--- config.mk ---
export PLATFORM = ihp-sg13g2
export DESIGN_NAME = fifo_serializer128
export DESIGN_NICKNAME = d
export VERILOG_FILES = /design/src/rtl/fifo_serializer128.sv
export SDC_FILE = /design/constraint.sdc
export NUM_CORES = 1
export LEC_CHECK = 0
export ABC_AREA = 0
export BUFFER_PORTS_ARGS = -buffer_cell sg13g2_buf_2
export CAP_MARGIN = 20
export CORE_UTILIZATION = 58
export CTS_CLUSTER_SIZE = 6
export DETAILED_ROUTE_END_ITERATION = 10
export GPL_TIMING_DRIVEN = 0
export PLACE_DENSITY = 0.83
export SLEW_MARGIN = 30
export SYNTH_ARGS = -nofsm -noshare
export SYNTH_HDL_FRONTEND = slang
export SYNTH_SLANG_ARGS = --single-unit
--- constraint.sdc ---
create_clock -name CLK -period 1.5 [get_ports CLK]
set_clock_uncertainty 0.15 [all_clocks]
set_input_delay 0.075 -clock CLK [delete_from_list [all_inputs] [get_ports CLK]]
set_output_delay 0.075 -clock CLK [all_outputs]
set_load 0.01 [all_outputs]
--- src/rtl/fifo_serializer128.sv ---
// fifo_serializer128: splits 128-bit FIFO messages into four 32-bit beats, LSW first
module fifo_serializer128 (
  input  logic         CLK,
  input  logic         RST,
  input  logic [127:0] in_first,
  input  logic         in_first__RDY,
  input  logic         in_deq__RDY,
  output logic         in_deq__ENA,
  output logic [31:0]  out_enq_v,
  input  logic         out_enq__RDY,
  output logic         out_enq__ENA
`ifdef SERIALIZER_LAST_EN
  ,
  output logic         out_enq_last
`endif
);
  logic         busy_q, busy_d;
  logic [1:0]   beat_q, beat_d;
  logic [127:0] buf_q, buf_d;
  logic         load_ok, last_beat;
  always_comb begin
    load_ok = in_first__RDY & in_deq__RDY;
    out_enq__ENA = busy_q & out_enq__RDY;
    last_beat = out_enq__ENA & (beat_q == 2'd3);
    in_deq__ENA = !RST & load_ok & (!busy_q | last_beat);
    out_enq_v = buf_q[{beat_q, 5'd0} +: 32];
    busy_d = in_deq__ENA ? 1'b1 : last_beat ? 1'b0 : busy_q;
    beat_d = in_deq__ENA ? 2'd0 : out_enq__ENA ? beat_q + 2'd1 : beat_q;
    buf_d = in_deq__ENA ? in_first : buf_q;
  end
`ifdef SERIALIZER_LAST_EN
  assign out_enq_last = busy_q & (beat_q == 2'd3);
`endif
  always_ff @(posedge CLK) begin
    if (RST) begin
      busy_q <= 1'b0;
      beat_q <= 2'd0;
      buf_q  <= '0;
    end else begin
      busy_q <= busy_d;
      beat_q <= beat_d;
      buf_q  <= buf_d;
    end
  end
endmodule

Word level (Yosys, flattened, before mapping)
Index checks and enable logic that the tools add are counted.

storage, ports and cells
  register bits = 131
  input port bits = 133
  output and inout bits = 34
  logic and storage cells = 18

cells by class
  add/sub/neg operators = 1
  equality and inequality tests = 1
  shift-type cells = 1
  muxes and demuxes = 2
  bitwise logic cells = 6
  reductions and logical operators = 4

operator list
  cell                                                            number
  128-bit by 8-bit indexed part select with 32-bit output         1
  1-bit bitwise AND                                               5
  2-bit by 1-bit adder with 2-bit output (second input constant)  1
  2-bit equality test (second input constant)                     1
  1-bit zero test                                                 2
  1-bit two-way mux                                               2
  2-bit nonzero test                                              1
  2-bit OR reduction                                              1
  1-bit OR                                                        1

Longest topological paths before layout
  word-level depth = 5
  depth in mapped cells = 7
  gate-level depth less buffers = 3

Worst setup path after synthesis
OpenSTA, ideal clock, no wires.

  kind = reg-to-reg
  start = register beat_q[0]
  end = register buf_q[125]
  library setup time = 0.123 ns
  arrival time = 0.808 ns
  required time = 1.227 ns
  slack = 0.419 ns
  cell stages (with the launch flop) = 8
  buffers on the path = 4
  clock period less this slack = 1.081 ns
  cell sequence = dfrbpq_1 -> buf_16 -> and3_1 -> buf_8 -> buf_16 -> buf_8 -> nand4_1 -> nand4_1

between the ends
  word-level cells in the longest chain between the ends = 4

ends and longest elaborated chain
  element                 RTL line  source
  from (decl)             18        logic [1:0] beat_q, beat_d;
  from (signal assigned)  41        beat_q <= beat_d;
  2-bit equality test     24        last_beat = out_enq__ENA & (beat_q == 2'd3);
  1-bit bitwise AND       24
  1-bit OR                25        in_deq__ENA = !RST & load_ok & (!busy_q | last_beat);
  1-bit bitwise AND       25
  to (signal assigned)    42        buf_q <= buf_d;
  to (decl)               19        logic [127:0] buf_q, buf_d;

Every way passes these cells.
A chain may end at the register's enable or synchronous reset.

Worst setup path after layout
  start = register busy_q
  end = register buf_q[121]

between the ends
  word-level cells in the longest chain between the ends = 4
  elaborated cells on any way between the ends = 5
  classes of those cells = bitwise: 4; reduce/logical: 1

ends and longest elaborated chain
  element                 RTL line  source
  from (decl)             17        logic busy_q, busy_d;
  from (signal assigned)  40        busy_q <= busy_d;
  1-bit bitwise AND       23        out_enq__ENA = busy_q & out_enq__RDY;
  1-bit bitwise AND       24
  1-bit OR *              25
  1-bit bitwise AND *     25

Every way passes the cells marked *; elsewhere a longest branch is shown, timed or not.

==> metrics.md <==
| Metric | Value |
|---|---|
| MaxCap Viol Count | `0` |
| Port Buffers | `166` |
| Max H-tree Level | `5` |
| Half-perimeter wire length after placement | `45300 um` |
| Register share of total power | `0.457` |
| Antenna cells | `0` |
| Via-to-Cell Ratio | `8.39` |
| Ports | `167` |
| RSZ-0062 raised after global routing | `yes` |
| Avg Inst Size Synth | `16.7 sq um` |
| Row count | `44` |
| Critical Path, Cell by Cell | `buf_4 -> buf_16 -> inv_2 -> buf_4 -> buf_2 -> buf_2 -> buf_2 -> nand4_1 -> nand4_1` |
| Die area | `41600 sq um` |
| Tap cells | `0` |
| Yosys warnings | `1` |
| Cell Area, Synth | `16600 sq um` |
| Max-fanout violation count | `1` |
| Largest net degree at the start of global routing | `17` |
| Net Sw Power | `2450 uW` |
| Peak VDD IR | `26900 uV` |
| Worst setup EP type | `flop` |
| First-pass detailed-route iteration total | `7` |
| Power share of the combinational group | `0.131` |
| RR Startpoint | `busy_q` |
| Yosys cell types | `23` |
| Setup_tns | `-148 ps` |
| Worst Max-Slew Pin Slew | `313 ps` |
| Finished Layout Cells | `1647` |
| Max stage delay on crit path | `200 ps` |
| DRC viols | `0` |
| Reg area | `6420 sq um` |
| Clk sinks | `131` |
| Commonest non-fill, non-tap cell in the layout | `nand4_1` |
| WHS | `71.0 ps` |
| HP Start | `in_first__RDY` |
| Clk root buf | `buf_8` |
| Longest Clk Path Bufs | `3` |
| Via count | `13.8k` |
| Initial antenna violation count | `0` |
| WS Path Type | `reg2reg` |
| Die Y-Extent | `204 um` |
| Status | `complete, but fails checks` |
| Period minus WS final | `1560 ps` |
| WL final | `71800 um` |
| Most used cell, CP | `buf_2` |
| Inserted Clock Buffers | `49` |
| Synth Instances | `991` |
| Sw frac | `0.217` |
| Gpl congestion | `0.514` |
| Share of cells above drive strength 1 | `0.244` |
| FF+latch count, synth | `131` |
| Max frequency | `643 MHz` |
| Synthesis-to-finish area growth | `49.0%` |
| Final WS setup | `-55.5 ps` |
| Remaining Overflow, GRT | `0` |
| Area taken by multi-input logic gates | `8130 sq um` |
| Dpl cells | `1450` |
| Worst skew pair latency | `380 ps` |
| Period utilization | `1.04` |
| Max-slew violations | `0` |
| Final hold viol count | `0` |
| Final net count | `1779` |
| Seq/Total Area, Yosys | `0.387` |
| CP max stage cell | `nand4_1` |
| Most frequent cells in the layout | `512 x nand4_1, 267 x buf_2, 159 x buf_1` |
| Clk pwr share | `0.412` |
| Critical Path Start | `busy_q` |
| Worst slew margin | `0.875` |
| Worst Setup Start Kind | `flop` |
| Final setup violation count | `9` |
| Initial core utilization | `0.591` |
| Initial drt markers | `2035` |
| WL/cell | `43.6 um` |
| First-pass GRT wire length | `96700 um` |
| Critical path peak fanout | `8` |
| GRT Util Overall | `0.208` |
| P per Cell Area | `458 nW/um^2` |
| Worst-path clk slew | `30 ps` |
| Core Box Area | `28000 sq um` |
| CP arrival | `1650 ps` |
| Filler Cell Count | `783` |
| Final core occ | `0.881` |
| Main synth FF type | `dfrbpq_1` |
| WP data required | `1590 ps` |
| Antenna viol nets, final | `0` |
| CTS tree | `built` |
| Leakage | `0.490 uW` |
| Tightest Hold Check Type | `in2reg` |
| Power consumption | `11300 uW` |
| Vias in the first global route | `12.3k` |
| Failing checks | `max-fanout violations, negative setup slack` |
| P_int | `8850 uW` |
| Horiz. Die Dim | `204 um` |
[final cells by class]
| type | instances | area share |
|---|---|---|
| plain buffers | 166 | 0.0876 |
| clock buffers | 49 | 0.0610 |
| clock inverters | 3 | 0.000662 |
| inverters | 2 | 0.000515 |
| multi-input cells | 690 | 0.329 |
| flip-flops and latches | 131 | 0.260 |
| tie cells | 131 | 0.0385 |
| repair buffers | 475 | 0.222 |
[metal layers]
layer	vias up	wire length (um)	GRT usage
Metal1	5458	-	-
Metal2	6170	27400	0.497
Metal3	1983	27200	0.291
Metal4	201	15600	0.0704
Metal5	-	1620	0.00437
[flip-flops by register name (all words and copies together) (netlist names)]
signal	count
buf_q	128
beat_q	2
busy_q	1
[worst max-delay path: cells and delay by family (launching register included)]
family	cells	cell delay, ps
buf+inv	7	750
flops	1	160
simple gates	2	340
[cells in the mapped netlist, types with 2 or more instances]
library cell    n  area (sq um)
nor2_1          3          21.8
a21oi_1         2          18.1
and2_1          2          18.1
nand4_1       512          5570
buf_16          2          90.7
buf_8          25           590
buf_1          29           210
mux4_1         32          1220
nand3_1       131          1190
buf_2          93           844
dfrbpq_1      131          6420
buf_4          18           261
[power by group through the flow]
stage / Sequential, uW / Clock [uW] / Combinational (uW)
final: 5170 / 4650 / 1480
after global routing: 5170 / 4750 / 1530
after CTS: 5140 / 4500 / 1320
after detailed placement: 5180 / 0 / 1070
after global placement: 5170 / 0 / 956
after floorplan: 5100 / 0 / 587
[cell families (layout without fill, tap and decap cells)]
group                  count (synthesis)  count (layout)  synth area share
other                                  1             131          0.000438
multiplexers                          32              32            0.0736
AND/OR/NAND/NOR                      653             653             0.414
buffers and inverters                169             695             0.121
AO/OA/AOI/OAI                          4               4           0.00230
flip-flops                           131             131             0.387
XOR/XNOR                               1               1          0.000876
[worst paths after layout]
check / endpoint / slack, ps / depth (start not counted)
worst max-delay path: buf_q[121] / -60 / 9
worst min-delay path: buf_q[30] / 70 / 6
worst max register to register: buf_q[121] / -60 / 9
worst min register to register: buf_q[106] / 200 / 2
[timing repair]
item / CTS / global route
endpoints found under the setup margin: 160 / 105
gates resized for setup: 76 / 32
setup buffers: 0 / 13
hold buffers: 134 / 0
pin swaps: 2 / 20
endpoints found under the hold margin: 131 / 0
[stage by stage]
step                      instance area [sq um]  setup WS, ps
after floorplan                           17500           419
after global placement                    19000           305
after detailed placement                  20200          -642
after CTS                                 24300         -3.56
after global routing                      24700         -70.5
final                                     24700         -55.5
Note: power is estimated with default switching activity, not from simulation.
